<file path="config.mk">
export PLATFORM = asap7
export DESIGN_NAME = weight_dma
export DESIGN_NICKNAME = d
export VERILOG_FILES = /design/src/rtl/fc_pkg.sv /design/src/rtl/dma_burst_counter.sv /design/src/rtl/weight_dma.sv
export SDC_FILE = /design/constraint.sdc
export NUM_CORES = 1
export LEC_CHECK = 0
export BUFFER_PORTS_ARGS = -buffer_cell BUFx2_ASAP7_75t_R
export CORE_MARGIN = 2
export CORE_UTILIZATION = 45
export CORNER = WC
export CTS_CLUSTER_SIZE = 30
export DETAILED_ROUTE_END_ITERATION = 6
export GPL_TIMING_DRIVEN = 0
export PLACE_DENSITY = 0.68
export REMOVE_ABC_BUFFERS = 1
export SLEW_MARGIN = 30
export SYNTH_ARGS = -nofsm -noshare
export SYNTH_HDL_FRONTEND = slang
export SYNTH_HIERARCHICAL = 1
export SYNTH_MINIMUM_KEEP_SIZE = 0
export SYNTH_SLANG_ARGS = --single-unit
</file>
<file path="constraint.sdc">
# times in ps, capacitances in fF
create_clock -name clk -period 1150 [get_ports clk]
set_input_delay 172.5 -clock clk [delete_from_list [all_inputs] [get_ports clk]]
set_output_delay 172.5 -clock clk [all_outputs]
set_load 1 [all_outputs]
</file>
<file path="src/rtl/fc_pkg.sv">
// Shared types and constants for the fully-connected layer weight path.
package fc_pkg;

    localparam int DEF_MEM_ADDRESS_WIDTH   = 16;
    localparam int DEF_LAYER_ADDRESS_WIDTH = 7;
    localparam int DEF_DATA_WIDTH          = 16;

    // Word addresses where each layer's weight block starts in weight memory.
    localparam int ADR_LAYER_F6     = 0;
    localparam int ADR_LAYER_OUTPUT = 10164;

    typedef enum logic [1:0] {
        IDLE,
        FETCH,
        DRAIN,
        DONE
    } dma_state_e;

endpackage

</file>
<file path="src/rtl/dma_burst_counter.sv">
// Burst issue counter: cleared on load, stepped on advance, flags the final
// read of a burst of length len_i.
module dma_burst_counter #(
    parameter int WIDTH = 7
) (
    input  logic             clk,
    input  logic             rst,
    input  logic             clk_en_i,
    input  logic             load_i,
    input  logic             advance_i,
    input  logic [WIDTH-1:0] len_i,
    output logic [WIDTH-1:0] count_o,
    output logic             last_o
);

    logic [WIDTH-1:0] count_q;
    logic [WIDTH-1:0] count_d;

    always_comb begin
        count_d = count_q;
        if (load_i) begin
            count_d = '0;
        end else if (advance_i) begin
            count_d = count_q + WIDTH'(1);
        end
    end

    always_ff @(posedge clk or negedge rst) begin
        if (!rst) begin
            count_q <= '0;
        end else if (clk_en_i) begin
            count_q <= count_d;
        end
    end

    assign count_o = count_q;
    // A zero-length burst never enters FETCH, so len_i == 0 must not match.
    assign last_o  = (len_i != '0) && (count_q == len_i - WIDTH'(1));

endmodule

</file>
<file path="src/rtl/weight_dma.sv">
// Weight DMA: streams a burst of weight words from memory onto the FC data bus,
// word 0 of each burst being the bias.
module weight_dma
    import fc_pkg::*;
#(
    parameter int MEM_ADDRESS_WIDTH   = DEF_MEM_ADDRESS_WIDTH,
    parameter int LAYER_ADDRESS_WIDTH = DEF_LAYER_ADDRESS_WIDTH,
    parameter int DATA_WIDTH          = DEF_DATA_WIDTH
) (
    input  logic                           clk,
    input  logic                           rst,
    input  logic                           clk_en,
    input  logic                           DMA_read,
    input  logic [MEM_ADDRESS_WIDTH-1:0]   DMA_address,
    input  logic [LAYER_ADDRESS_WIDTH-1:0] DMA_count,
    output logic                           DMA_ready,
    output logic                           mem_rd,
    output logic [MEM_ADDRESS_WIDTH-1:0]   mem_addr,
    input  logic [DATA_WIDTH-1:0]          mem_data,
    output logic [DATA_WIDTH-1:0]          out_data,
    output logic                           out_valid,
    output logic [LAYER_ADDRESS_WIDTH-1:0] out_index,
    output logic                           busy
);

    dma_state_e                     state_q, state_d;
    logic [MEM_ADDRESS_WIDTH-1:0]   base_q, base_d;
    logic [LAYER_ADDRESS_WIDTH-1:0] len_q, len_d;
    logic [LAYER_ADDRESS_WIDTH-1:0] idx;
    logic                           idx_last;
    logic                           cnt_load;
    logic                           cnt_advance;
    logic                           rd;
    logic                           out_valid_q;
    logic [LAYER_ADDRESS_WIDTH-1:0] out_index_q;

    dma_burst_counter #(
        .WIDTH (LAYER_ADDRESS_WIDTH)
    ) u_counter (
        .clk       (clk),
        .rst       (rst),
        .clk_en_i  (clk_en),
        .load_i    (cnt_load),
        .advance_i (cnt_advance),
        .len_i     (len_q),
        .count_o   (idx),
        .last_o    (idx_last)
    );

    // Request inputs are only looked at in IDLE, so changes while busy are ignored.
    always_comb begin
        state_d     = state_q;
        base_d      = base_q;
        len_d       = len_q;
        cnt_load    = 1'b0;
        cnt_advance = 1'b0;
        rd          = 1'b0;
        DMA_ready   = 1'b0;
        case (state_q)
            IDLE: begin
                if (DMA_read) begin
                    base_d   = DMA_address;
                    len_d    = DMA_count;
                    cnt_load = 1'b1;
                    state_d  = (DMA_count != '0) ? FETCH : DONE;
                end
            end
            FETCH: begin
                rd          = 1'b1;
                cnt_advance = 1'b1;
                if (idx_last) begin
                    state_d = DRAIN;
                end
            end
            DRAIN: begin
                state_d = DONE;
            end
            DONE: begin
                DMA_ready = 1'b1;
                state_d   = IDLE;
            end
            default: begin
                state_d = IDLE;
            end
        endcase
    end

    always_ff @(posedge clk or negedge rst) begin
        if (!rst) begin
            state_q     <= IDLE;
            base_q      <= '0;
            len_q       <= '0;
            out_valid_q <= 1'b0;
            out_index_q <= '0;
        end else if (clk_en) begin
            state_q     <= state_d;
            base_q      <= base_d;
            len_q       <= len_d;
            out_valid_q <= rd;
            if (rd) begin
                out_index_q <= idx;
            end
        end
    end

    assign mem_rd    = rd;
    assign mem_addr  = rd ? base_q + MEM_ADDRESS_WIDTH'(idx) : '0;
    // Memory data arrives one cycle after the strobe, aligned with out_valid_q.
    assign out_data  = out_valid_q ? mem_data : '0;
    assign out_valid = out_valid_q;
    assign out_index = out_index_q;
    assign busy      = (state_q != IDLE);

endmodule

</file>
# Word-level counts from Yosys, hierarchy flattened
# Cells that the tools add are included.
# W data, S select, Z words.
# totals
reg_bits	40
out_inout_bits	43
elab_cells	37
# classes
add_sub_neg	3
eq_ne	6
mux	12
n_reduce_logical	10
# ops
op	n
$mux W16	2
$add A16 B7 Y16	1
$mux W7	2
$reduce_bool A7 Y1	2
$pmux W2 S4	1
$add A7 B1 Y7 const B	1
$eq A7 B7 Y1	1
$sub A7 B1 Y7 const B	1
$mux W2	3
$reduce_and A3 Y1	2
$eq A2 B2 Y1 const B	2
$mux W1	4
$ne A2 B2 Y1 const B	2
$reduce_and A2 Y1	2
$reduce_bool A2 Y1	2
$eq A2 B1 Y1 const B	1
$logic_not A2 Y1	1
$logic_and A1 B1 Y1	1

# Depth between registers and ports, before layout
# Gate-level depths: netlist (run 1).
# logic_depth
depth_word	5
mapped_depth	12

# By module
# Netlist (run 1), hierarchy kept.
# modules_own_cells
module	instances	cells_each	area_per_inst_um2
weight_dma	1	246	31.697
dma_burst_counter	1	77	9.331

# Least setup slack after synthesis (run 1)
# No wires, ideal clock.
# synth_path
path_type	reg-to-output
start	register u_counter.count_q[0] (netlist: u_counter/count_o[0])
end	output port mem_addr[10]
arrival_ps	501.9
path_slack_ps	475.6
stages_incl_launch_ff	11
path_buffers	0
path_cell_list	DFFASRHQNx1 INVx1 AND2x2 FAx1 INVx1 MAJx2 AO21x2 AO21x2 AND3x2 XNOR2x1 AND2x4
# synth_between
elab_chain_cells	2
# synth_rtl
element	line	source
from (decl)	dma_burst_counter.sv:16	logic [WIDTH-1:0] count_q;
from (signal assigned)	dma_burst_counter.sv:32	count_q <= count_d;
$add A16 B7 Y16	weight_dma.sv:107	assign mem_addr = rd ? base_q + MEM_ADDRESS_WIDTH'(idx) : '0;
$mux W16	weight_dma.sv:107	
to (decl)	weight_dma.sv:18	output logic [MEM_ADDRESS_WIDTH-1:0] mem_addr,
# Every way passes these cells.

# Final worst setup path (run 1)
# Ends and elaborated chain as after synthesis.

==> metrics.md, run 1 <==
| Metric | Value |
|---|---|
| GRT M3 Usage | 0.1067 |
| Syn avg cell area | 0.1270 um^2 |
| Grt total ovfl | 0 |
| Number of DRC markers in iteration 0 | 78 |
| Total routing resource utilization after global routing | 0.05838 |
| Share of flip-flops with an asynchronous set or reset after synthesis | 1.000 |
| Area fraction in compound gates after synthesis | 0.1834 |
| NumNets Final | 488 |
| Average wire per standard cell | 1.725 um |
| Instance count of the mapped netlist | 323 |
| Final design area excluding fillers | 50.80 um^2 |
| Peak ir drop on the vdd network | 1665 uV |
| Bufs on Longest Clock Path | 2 |
| Area growth from synthesis to final layout | 23.81% |
| Post-synthesis instance area | 41.03 um^2 |
| CTS clk-pin slew, worst paths | 56 ps |
| Number of placed I/O pins | 86 |
| XOR/XNOR Fraction of Synth Area | 0.07534 |
| FILL cells | 518 |
| CP Cell Sequence | INVx1 -> AND2x2 -> FAx1 -> INVx1 -> MAJx2 -> AO21x2 -> AO21x2 -> AND3x2 -> XNOR2x1 -> AND2x4 -> BUFx2 |
| Post-CTS setup repair buffer count | 0 |
| Buffer type at the clock tree root | BUFx2 |
| Type of origin of the critical path | flop |
| Top cell type's share of synthesized area | 0.3696 |
| Power per cell area | 4796 nW/um^2 |
| Vias in the first global route | 2862 |
| Clock insertion delay at the later pin of the skew report | 80 ps |
| Netlist cell types | 37 |
| Global-route track usage on M4 | 0.01595 |
| Combinational family with the most area after synthesis | simple AND/OR/NAND/NOR gates |
| Global-route wire length before repair | 1413 um |
| Core Rows | 34 |
| Slew Limit Headroom | 0.3777 |
| Count of unresolved DRC violations after routing | 0 |
| Final worst path period share | 0.7264 |
| Area share of fa/ha/maj cells after synthesis | 0.01457 |
| Post-layout min period | 835.4 ps |
| Die span in x | 13.55 um |
| Clock skew after layout | 7.971 ps |
| Largest net degree at the start of global routing | 41 |
| Number of buffers inserted during clock tree synthesis | 5 |
| Area of the core | 86.75 um^2 |
| Worst hold path type | in2async |
| Placed Instance Area | 50.16 um^2 |
| Fraction of final layout cells with drive strength greater than 1 | 0.3874 |
| Final hold viol count | 0 |
| Worst-path fanout max | 8 |
| Delay of the slowest critical-path stage | 129 ps |
| Summed negative setup slack over all endpoints | 0 ps |
| Total Power Consumption | 243.6 uW |
| Required time reported for the critical path endpoint | 978 ps |
| Prevailing post-synth register cell | DFFASRHQNx1 |
| Gates resized, CTS repair | 0 |
| Total setup violations reported at the end of the flow | 0 |
| Worst path slowest cell | DFFASRHQNx1 |
| Number of synthesis warnings | 33 |
| Count of antenna-violating nets left after detailed routing | 0 |
| Actual slew at the worst max-slew pin | 199.1 ps |
| Peak Freq | 1197 MHz |
| Starting utilization of the core area | 0.4729 |
| Most crowded layer after global routing | M2 |
| CTS tree | built |
| Total via count in the routed design | 3156 |
| Leading area contributor after synthesis | DFFASRHQNx1 |
| Count of maximum capacitance violations | 0 |
| # H-tree levels | 2 |
| Num Clock Sinks | 40 |
| Largest cells by area after synthesis | DFFASRHQNx1 (37%), AO21x1 (9.6%), NOR2x1 (7.9%), AND2x2 (6.4%), INVx1 (4.9%) |
| Routability congestion estimate | 0.5775 |
| Hold buffer count at CTS | 0 |
| Reported leakage power | 507.2 nW |
| M2 demand-to-capacity share in global routing | 0.1407 |
| Result of the run | finished, final reports clean |
| Wire length after detailed routing | 883 um |
| Start-to-end type of the worst setup path | reg2out |
| Post-detailed-placement half-perimeter wirelength | 729 um |
| Final-report max-slew violation count | 0 |
| Kind of cell adding the most delay to the critical path | simple AND/OR/NAND/NOR gates |
| Kind of end point of the critical path | output port |
| Arrival time at the worst endpoint | 663 ps |
| Drt first pass iters | 4 |
| Buffer and inverter count on the worst path | 3 |
| Total of flip-flops plus latches after synthesis | 40 |
| Die Height | 13.55 um |
| Die ar. | 183.5 um^2 |
| Proportion of synthesized chip area in sequential cells | 0.3696 |
| Port buffer count | 85 |
| Simple-Gate Fraction of Synth Area | 0.2743 |
| RSZ-0062 raised after global routing | no |
| Antenna Cells | 0 |
| Number of vias per cell | 6.164 |
state kept, by name (all words and copies together), names as in the netlist:
| register | cells |
|---|---|
| base_q | 16 |
| len_q | 7 |
| out_index | 7 |
| out_valid | 1 |
| state_q | 2 |
| u_counter/count_o | 7 |
cells by family (layout without fill, tap and decap cells):
logic type / Yosys count / count (layout)
AOI/OAI and AO/OA: 75 / 75
and+or+nand+nor: 123 / 123
DFF: 40 / 40
other: 2 / 40
buffers and inverters: 60 / 143
xor gates and xnor gates: 19 / 19
adders and majority gates: 4 / 4
Yosys cell counts (3+ instances only):
| cell type | count |
|---|---|
| XOR2x2 | 6 |
| INVx1 | 46 |
| AND2x2 | 30 |
| OR3x1 | 5 |
| AND4x1 | 5 |
| DFFASRHQNx1 | 40 |
| OA21x2 | 6 |
| XNOR2x2 | 10 |
| AND3x1 | 14 |
| NOR2x1 | 37 |
| AO22x1 | 3 |
| AND3x2 | 4 |
| AO21x1 | 45 |
| XNOR2x1 | 3 |
| BUFx2 | 6 |
| MAJx2 | 3 |
| OR4x1 | 8 |
| AOI21x1 | 8 |
| OR2x2 | 6 |
| BUFx6f | 3 |
| AO21x2 | 3 |
| OA211x2 | 3 |
| OAI21x1 | 3 |
| NAND2x1 | 9 |
power by group:
part	internal [mW]	switching (mW)	leakage, nW
Combinational	0.0882	0.0677	405
Sequential	0.0525	0.0177	92.5
Clock	0.00700	0.0101	9.90
worst paths after layout:
check                      slack, ps  cells after the start                             start                               end
setup / recovery                 315                     11  u_counter/count_o[0]$_DFFE_PN0P_                      mem_addr[10]
hold / removal                   107                      1                               rst              len_q[2]$_DFFE_PN0P_
setup reg to reg                 506                      8            state_q[0]$_DFFE_PN0P_  u_counter/count_o[6]$_DFFE_PN0P_
hold reg to reg                  110                      2              len_q[6]$_DFFE_PN0P_              len_q[6]$_DFFE_PN0P_
max in group asynchronous        984                      1                               rst             base_q[3]$_DFFE_PN0P_
min in group clk                 110                      2              len_q[6]$_DFFE_PN0P_              len_q[6]$_DFFE_PN0P_
cells in the final DEF (no fill, tap or decap), drive strengths merged:
cell type / synthesis / layout
AND2: 32 / 32
AND3: 18 / 18
AND4: 5 / 5
AO21: 48 / 48
AO22: 3 / 3
AO31: 1 / 1
AO32: 1 / 1
AO33: 1 / 1
AOI21: 8 / 8
BUF: 12 / 95
DFFASRHQN: 40 / 40
FA: 1 / 1
INV: 48 / 48
MAJ: 3 / 3
NAND2: 9 / 9
NAND3: 1 / 1
NOR2: 37 / 37
OA21: 6 / 6
OA211: 3 / 3
OAI21: 3 / 3
OAI22: 1 / 1
OR2: 6 / 6
OR3: 5 / 5
OR4: 8 / 8
OR5: 2 / 2
TIEHI: 2 / 40
XNOR2: 13 / 13
XOR2: 6 / 6
routing by layer:
layer  routed length (um)  vias to the layer above
M7                      0                        -
M6                      0                        0
M5                     49                        0
M4                     78                       50
M3                    382                      188
M2                    372                     1669
M1                      -                     1249
area by class of cell:
class / count / area, um^2 / area share
inverter: 48 / 2.143 / 0.04219
tie: 40 / 1.750 / 0.03444
sequential: 40 / 15.16 / 0.2985
tap: 68 / 1.983 / 0.03904
timing repair buffer: 88 / 6.648 / 0.1309
clock buffer: 7 / 0.6415 / 0.01263
multi-input combinational: 221 / 22.47 / 0.4423
stage by stage:
step | hold slack, ps | cells | util | setup WS (ps)
detailed placement | 111.4 | 505 | 0.5782 | 415.9
global route | 104.6 | 512 | 0.5855 | 295.7
CTS | 109.8 | 512 | 0.5855 | 317.1
finish | 106.9 | 512 | 0.5855 | 314.6
global placement | 110.9 | 502 | 0.5729 | 417.7
floorplan | 103.9 | 349 | - | 475.6
Note: power is estimated with default switching activity, not from simulation.
==> run 2, diff against run 1 <==
- clock period: 1150 -> 790 ps (I/O delays scaled with it)
==> run 2 against run 1 <==
Clock power rose by 46%. Critical endpoint unchanged. Flip-flop and latch count did not move. Cell area up 0.14%. Hold slack worse by 54 ps. Register-to-register slack got worse by 360 ps. Sequential share of layout area about the same. First-iteration DRC count down 23%.
==> metrics.md, run 2 (synthesized netlist as in run 1, its figures left out) <==
| Metric | Value |
|---|---|
| Total setup violations reported at the end of the flow | 0 (unchanged) |
| Area of the core | 86.75 um^2 (unchanged) |
| Arrival time at the worst endpoint | 642 ps (-21 ps) |
| Number of buffers inserted during clock tree synthesis | 5 (unchanged) |
| Kind of end point of the critical path | output port |
| Largest net degree at the start of global routing | 41 (unchanged) |
| Start-to-end type of the worst setup path | reg2out |
| Type of origin of the critical path | flop |
| Peak ir drop on the vdd network | 2422 uV (+45%) |
| Summed negative setup slack over all endpoints | 0 ps (unchanged) |
| NumNets Final | 489 (+0.20%) |
| Vias in the first global route | 2862 (unchanged) |
| Worst-path fanout max | 8 (unchanged) |
| Starting utilization of the core area | 0.4729 (unchanged) |
| Reported leakage power | 508.1 nW (+0.18%) |
| Instance count after placement with tap cells included | 505 (unchanged) |
| Number of vias per cell | 6.088 (-1.2%) |
| Placed Instance Area | 50.16 um^2 (unchanged) |
| Global-route track usage on M4 | 0.01595 (unchanged) |
| Wire length after detailed routing | 880 um (-0.34%) |
| Number of cell instances on the worst register-to-register path | 8 (unchanged) |
| Setup slack of the worst register-to-register path | 149 ps (-357 ps) |
| Post-Route Hold Slack | 52.86 ps (-53.99 ps) |
| Number of placed I/O pins | 86 (unchanged) |
| Post-layout min period | 760.5 ps |
| GRT M3 Usage | 0.1067 (unchanged) |
| Max reg flops | 16 (unchanged) |
| Largest register by flop count | base_q |
| Number of DRC markers in iteration 0 | 60 (-23%) |
| Power per cell area | 6971 nW/um^2 (+45%) |
| Required time reported for the critical path endpoint | 672 ps (-306 ps) |
| Most common cell after layout, fill and taps aside | BUFx2 |
| Hold buffer count at CTS | 0 (unchanged) |
| Placement Setup Slack | 109.9 ps (-306.0 ps) |
| Core Rows | 34 (unchanged) |
| Final-report max-slew violation count | 0 (unchanged) |
| Count of antenna-violating nets left after detailed routing | 0 (unchanged) |
| Peak Freq | 1315 MHz |
| Average wire per standard cell | 1.715 um (-0.53%) |
| Commonest cells after routing, fill and taps aside | BUFx2 (91), INVx1 (46), AO21x1 (45), DFFASRHQNx1 (40), TIEHIx1 (40) |
| Clock insertion delay at the later pin of the skew report | 79 ps (about the same) |
| Die Height | 13.55 um (unchanged) |
| Final worst path period share | 0.9626 |
| Gates resized, CTS repair | 0 (unchanged) |
| Routability congestion estimate | 0.5775 (unchanged) |
| Fraction of final layout cells with drive strength greater than 1 | 0.3888 (+0.001377) |
| Setup ws final | 29.52 ps (-285.1 ps) |
| Buffer type at the clock tree root | BUFx2 |
| Count of unresolved DRC violations after routing | 0 (unchanged) |
| Non-filler cells, final | 513 (+0.20%) |
| Clock skew after layout | 7.693 ps (-0.2787 ps) |
| Die ar. | 183.5 um^2 (unchanged) |
| Drt first pass iters | 3 (-1) |
| Final hold viol count | 0 (unchanged) |
| Post-detailed-placement half-perimeter wirelength | 729 um (unchanged) |
| Num Clock Sinks | 40 (unchanged) |
| CTS tree | built |
| Global-route wire length before repair | 1413 um (unchanged) |
| Antenna Cells | 0 (unchanged) |
| Startpoint of the worst-slack reg-to-reg timing path | state_q[0]$_DFFE_PN0P_ |
| RSZ-0062 raised after global routing | no |
| Total via count in the routed design | 3123 (-1.0%) |
| Grt total ovfl | 0 (unchanged) |
| Worst hold path type | in2async |
| Timing startpoint of the critical path | u_counter/count_o[0]$_DFFE_PN0P_ |
| Result of the run | finished, final reports clean |
| Actual slew at the worst max-slew pin | 195.4 ps (-3.744 ps) |
| Area growth from synthesis to final layout | 23.99% |
| M2 demand-to-capacity share in global routing | 0.1407 (unchanged) |
| Count of maximum capacitance violations | 0 (unchanged) |
| Die span in x | 13.55 um (unchanged) |
| Bufs on Longest Clock Path | 2 (unchanged) |
| Port buffer count | 85 (unchanged) |
| Worst flop-to-flop path endpoint | u_counter/count_o[6]$_DFFE_PN0P_ |
| Slew Limit Headroom | 0.3894 (+0.01170) |
| Total routing resource utilization after global routing | 0.05838 (unchanged) |
| Final design area excluding fillers | 50.87 um^2 (+0.14%) |
| Most crowded layer after global routing | M2 |
| # H-tree levels | 2 (unchanged) |
| CTS clk-pin slew, worst paths | 55 ps (about the same) |
| CP Capture Point | mem_addr[10] |
-- run 2: area by class of cell --
| class | count | area [um^2] |
|---|---|---|
| Timing Repair Buffer | 89 | 6.721 |
| Clock buffer | 7 | 0.6415 |
| Tap cell | 68 | 1.983 |
| Multi-Input combinational cell | 221 | 22.47 |
| Sequential cell | 40 | 15.16 |
| Fill cell | 518 | 35.88 |
| Tie cell | 40 | 1.750 |
| Inverter | 48 | 2.143 |
-- run 2: metal layers --
layer,wire (um),share of wire
M2,370,0.42
M3,381,0.43
M4,79,0.090
M5,49,0.056
M6,0,0
M7,0,0
-- run 2: stage by stage --
step                      utilization  total power, mW
after floorplan                     -           0.2773
after global placement         0.5729           0.3293
after detailed placement       0.5782           0.3329
after CTS                      0.5855           0.3576
after global routing           0.5864           0.3729
final                          0.5864           0.3546
-- run 2: worst min path at each step --
| stage | start | cells after the start | end | slack (ps) |
|---|---|---|---|---|
| final | rst | 1 | len_q[2]$_DFFE_PN0P_ | 53 |
| after detailed placement | state_q[0]$_DFFE_PN0P_ | 1 | state_q[0]$_DFFE_PN0P_ | 111 |
| after floorplan | rst | 0 | base_q[0]$_DFFE_PN0P_ | 90 |
| after global placement | state_q[0]$_DFFE_PN0P_ | 1 | state_q[0]$_DFFE_PN0P_ | 111 |
| after global routing | DMA_address[14] | 2 | base_q[14]$_DFFE_PN0P_ | 51 |
| after CTS | DMA_address[13] | 2 | base_q[13]$_DFFE_PN0P_ | 56 |
-- run 2: repair_timing --
action                     CTS  global route
setup endpoints to repair    0             1
hold endpoints to repair     0             0
setup buffers                0             1
-- run 2: critical path, stage by stage, from the launching register on --
cell	delay [ps]
DFFASRHQNx1	116
INVx1	55
AND2x2	53
FAx1	36
INVx1	28
MAJx2	42
AO21x2	37
AO21x2	49
AND3x2	51
XNOR2x1	34
AND2x4	33
BUFx2	27
-- run 2: where the power goes --
| part | switching [mW] | internal (mW) | leakage [nW] |
|---|---|---|---|
| Sequential | 0.0253 | 0.0764 | 92.5 |
| Clock | 0.0147 | 0.0102 | 9.90 |
| Combinational | 0.0987 | 0.129 | 406 |
| Total | 0.139 | 0.215 | 508 |
==> run 3, diff against run 2 <==
- PLACE_DENSITY: 0.68 -> 0.71
==> run 3 against run 2 <==
Combinational power barely moved. Sequential share of layout area barely moved. First-iteration DRC count rose by 33%. Hold slack got worse by 0.055 ps. Die area did not move. Worst setup slack improved by 1.7 ps. Cell area fell by 0.11%. Register-to-register slack got worse by 3 ps.
==> metrics.md, run 3 (synthesized netlist as in run 1, its figures left out) <==
| Metric | Value |
|---|---|
| Result of the run | finished, final reports clean |
| Final-report max-slew violation count | 0 (unchanged) |
| Buffer type at the clock tree root | BUFx2 |
| Setup slack of the worst register-to-register path | 146 ps (-3 ps) |
| Summed negative setup slack over all endpoints | 0 ps (unchanged) |
| CP Cell Sequence | INVx2 -> AND2x2 -> FAx1 -> INVx1 -> MAJx2 -> AO21x2 -> AO21x2 -> AND3x2 -> XNOR2x1 -> AND2x4 -> BUFx2 |
| Placement Setup Slack | 109.2 ps (-0.7260 ps) |
| Area of the multi-input gates | 22.47 um^2 (unchanged) |
| Number of buffers inserted during clock tree synthesis | 5 (unchanged) |
| Instance count after placement with tap cells included | 505 (unchanged) |
| # H-tree levels | 2 (unchanged) |
| Clock insertion delay at the later pin of the skew report | 80 ps (about the same) |
| Worst flop-to-flop path endpoint | u_counter/count_o[6]$_DFFE_PN0P_ |
| Final design area excluding fillers | 50.81 um^2 (-0.11%) |
| Post-layout min period | 758.7 ps (-1.739 ps) |
| Startpoint of the worst-slack reg-to-reg timing path | state_q[0]$_DFFE_PN0P_ |
| Largest net degree at the start of global routing | 41 (unchanged) |
| Vias in the first global route | 2822 (-1.4%) |
| Core Rows | 34 (unchanged) |
| Actual slew at the worst max-slew pin | 202.8 ps (+7.464 ps) |
| Kind of cell adding the most delay to the critical path | flip-flops |
| Largest register by flop count | base_q |
| Count of maximum capacitance violations | 0 (unchanged) |
| Fraction of final layout cells with drive strength greater than 1 | 0.3896 (+0.0008756) |
| Average wire per standard cell | 1.711 um (-0.26%) |
| Placed Instance Area | 50.16 um^2 (unchanged) |
| Number of DRC markers in iteration 0 | 80 (+33%) |
| Die ar. | 183.5 um^2 (unchanged) |
| Wire length after detailed routing | 876 um (-0.45%) |
| Post-CTS setup repair buffer count | 0 (unchanged) |
| Grt total ovfl | 0 (unchanged) |
| CTS tree | built |
| Number of vias per cell | 5.996 (-1.5%) |
| Delay of the slowest critical-path stage | 126 ps (+11 ps) |
| Worst path slowest cell | DFFASRHQNx1 |
| Post-detailed-placement half-perimeter wirelength | 716.2 um (-1.8%) |
| RSZ-0062 raised after global routing | no |
| Worst-path fanout max | 8 (unchanged) |
| Clock skew after layout | 9.190 ps (+1.498 ps) |
| Final worst path period share | 0.9604 (-0.002201) |
| Non-filler cells, final | 512 (-0.19%) |
| Start-to-end type of the worst setup path | reg2out |
| Starting utilization of the core area | 0.4729 (unchanged) |
| Share of the core filled with cells | 0.5857 (-0.0006730) |
| Count of antenna-violating nets left after detailed routing | 0 (unchanged) |
| Die span in x | 13.55 um (unchanged) |
| Max reg flops | 16 (unchanged) |
| Routability congestion estimate | 0.5713 (-1.1%) |
| Commonest cells after routing, fill and taps aside | BUFx2 (90), INVx1 (45), AO21x1 (45), DFFASRHQNx1 (40), TIEHIx1 (40) |
| Antenna Cells | 0 (unchanged) |
| Most common cell after layout, fill and taps aside | BUFx2 |
| Drt first pass iters | 4 (+1) |
| Area growth from synthesis to final layout | 23.85% |
| Peak ir drop on the vdd network | 2089 uV (-14%) |
| Num Clock Sinks | 40 (unchanged) |
| Port buffer count | 85 (unchanged) |
| Total via count in the routed design | 3070 (-1.7%) |
| Total setup violations reported at the end of the flow | 0 (unchanged) |
| Slew Limit Headroom | 0.3661 (-0.02332) |
| Bufs on Longest Clock Path | 2 (unchanged) |
| Count of unresolved DRC violations after routing | 0 (unchanged) |
| Worst hold path type | in2async |
| Kind of end point of the critical path | output port |
| Arrival time at the worst endpoint | 640 ps (-2 ps) |
| Gates resized, CTS repair | 0 (unchanged) |
| Cell type with the highest occurrence count on the critical path | AO21x2 |
| Area of the core | 86.75 um^2 (unchanged) |
| Hold buffer count at CTS | 0 (unchanged) |
| Number of cell instances on the worst register-to-register path | 8 (unchanged) |
| Number of placed I/O pins | 86 (unchanged) |
| Type of origin of the critical path | flop |
| NumNets Final | 488 (-0.20%) |
| Peak Freq | 1318 MHz (+0.23%) |
| Final hold viol count | 0 (unchanged) |
| CTS clk-pin slew, worst paths | 56 ps (about the same) |
| Setup ws final | 31.26 ps (+1.739 ps) |
| Die Height | 13.55 um (unchanged) |
| Power per cell area | 6985 nW/um^2 (+0.20%) |
| Buffer and inverter count on the worst path | 3 (unchanged) |
| Reported leakage power | 507.6 nW (about the same) |
| Total routing resource utilization after global routing | 0.05762 (-0.0007663) |
| Required time reported for the critical path endpoint | 672 ps (about the same) |
| FILL cells | 527 (+1.7%) |
| Global-route wire length before repair | 1390 um (-1.6%) |
| Area used by sequential logic in the layout | 15.16 um^2 (unchanged) |
-- run 3: stage by stage --
stage               hold WS (ps)  power, mW
floorplan                  90.25     0.2773
global placement           111.0     0.3292
detailed placement         110.7     0.3326
CTS                        55.47     0.3572
global route               49.59     0.3729
finish                     52.81     0.3549
-- run 3: layer usage --
layer | vias up | share of wire | global-route usage | wire length, um
M1 | 1248 | - | - | -
M2 | 1613 | 0.42 | 0.1381 | 370
M3 | 165 | 0.42 | 0.1026 | 365
M4 | 44 | 0.099 | 0.02119 | 87
M5 | 0 | 0.059 | 0.02170 | 52
M6 | 0 | 0 | 0 | 0
M7 | - | 0 | 0 | 0
-- run 3: worst max path at each step --
stage / start / end / slack [ps] / cells after the start
after global routing: u_counter/count_o[0]$_DFFE_PN0P_ / mem_addr[10] / 3 / 11
final: u_counter/count_o[0]$_DFFE_PN0P_ / mem_addr[10] / 31 / 11
after detailed placement: u_counter/count_o[0]$_DFFE_PN0P_ / mem_addr[10] / 109 / 11
after floorplan: u_counter/count_o[0]$_DFFE_PN0P_ / mem_addr[10] / 170 / 10
after CTS: u_counter/count_o[0]$_DFFE_PN0P_ / mem_addr[10] / 12 / 11
after global placement: u_counter/count_o[0]$_DFFE_PN0P_ / mem_addr[10] / 109 / 11
-- run 3: area by class of cell --
| class | instances | share of cell area |
|---|---|---|
| clock buffers | 7 | 0.01263 |
| inverters | 48 | 0.04247 |
| multi-input cells | 221 | 0.4422 |
| flip-flops and latches | 40 | 0.2984 |
| well taps | 68 | 0.03902 |
| tie cells | 40 | 0.03443 |
| repair buffers | 88 | 0.1308 |
-- run 3: where the power goes --
part | leakage [nW] | switching, mW | internal, mW | total (mW)
clock network | 9.90 | 0.0148 | 0.0102 | 0.0250
logic | 405 | 0.0984 | 0.128 | 0.227
registers | 92.5 | 0.0262 | 0.0764 | 0.103
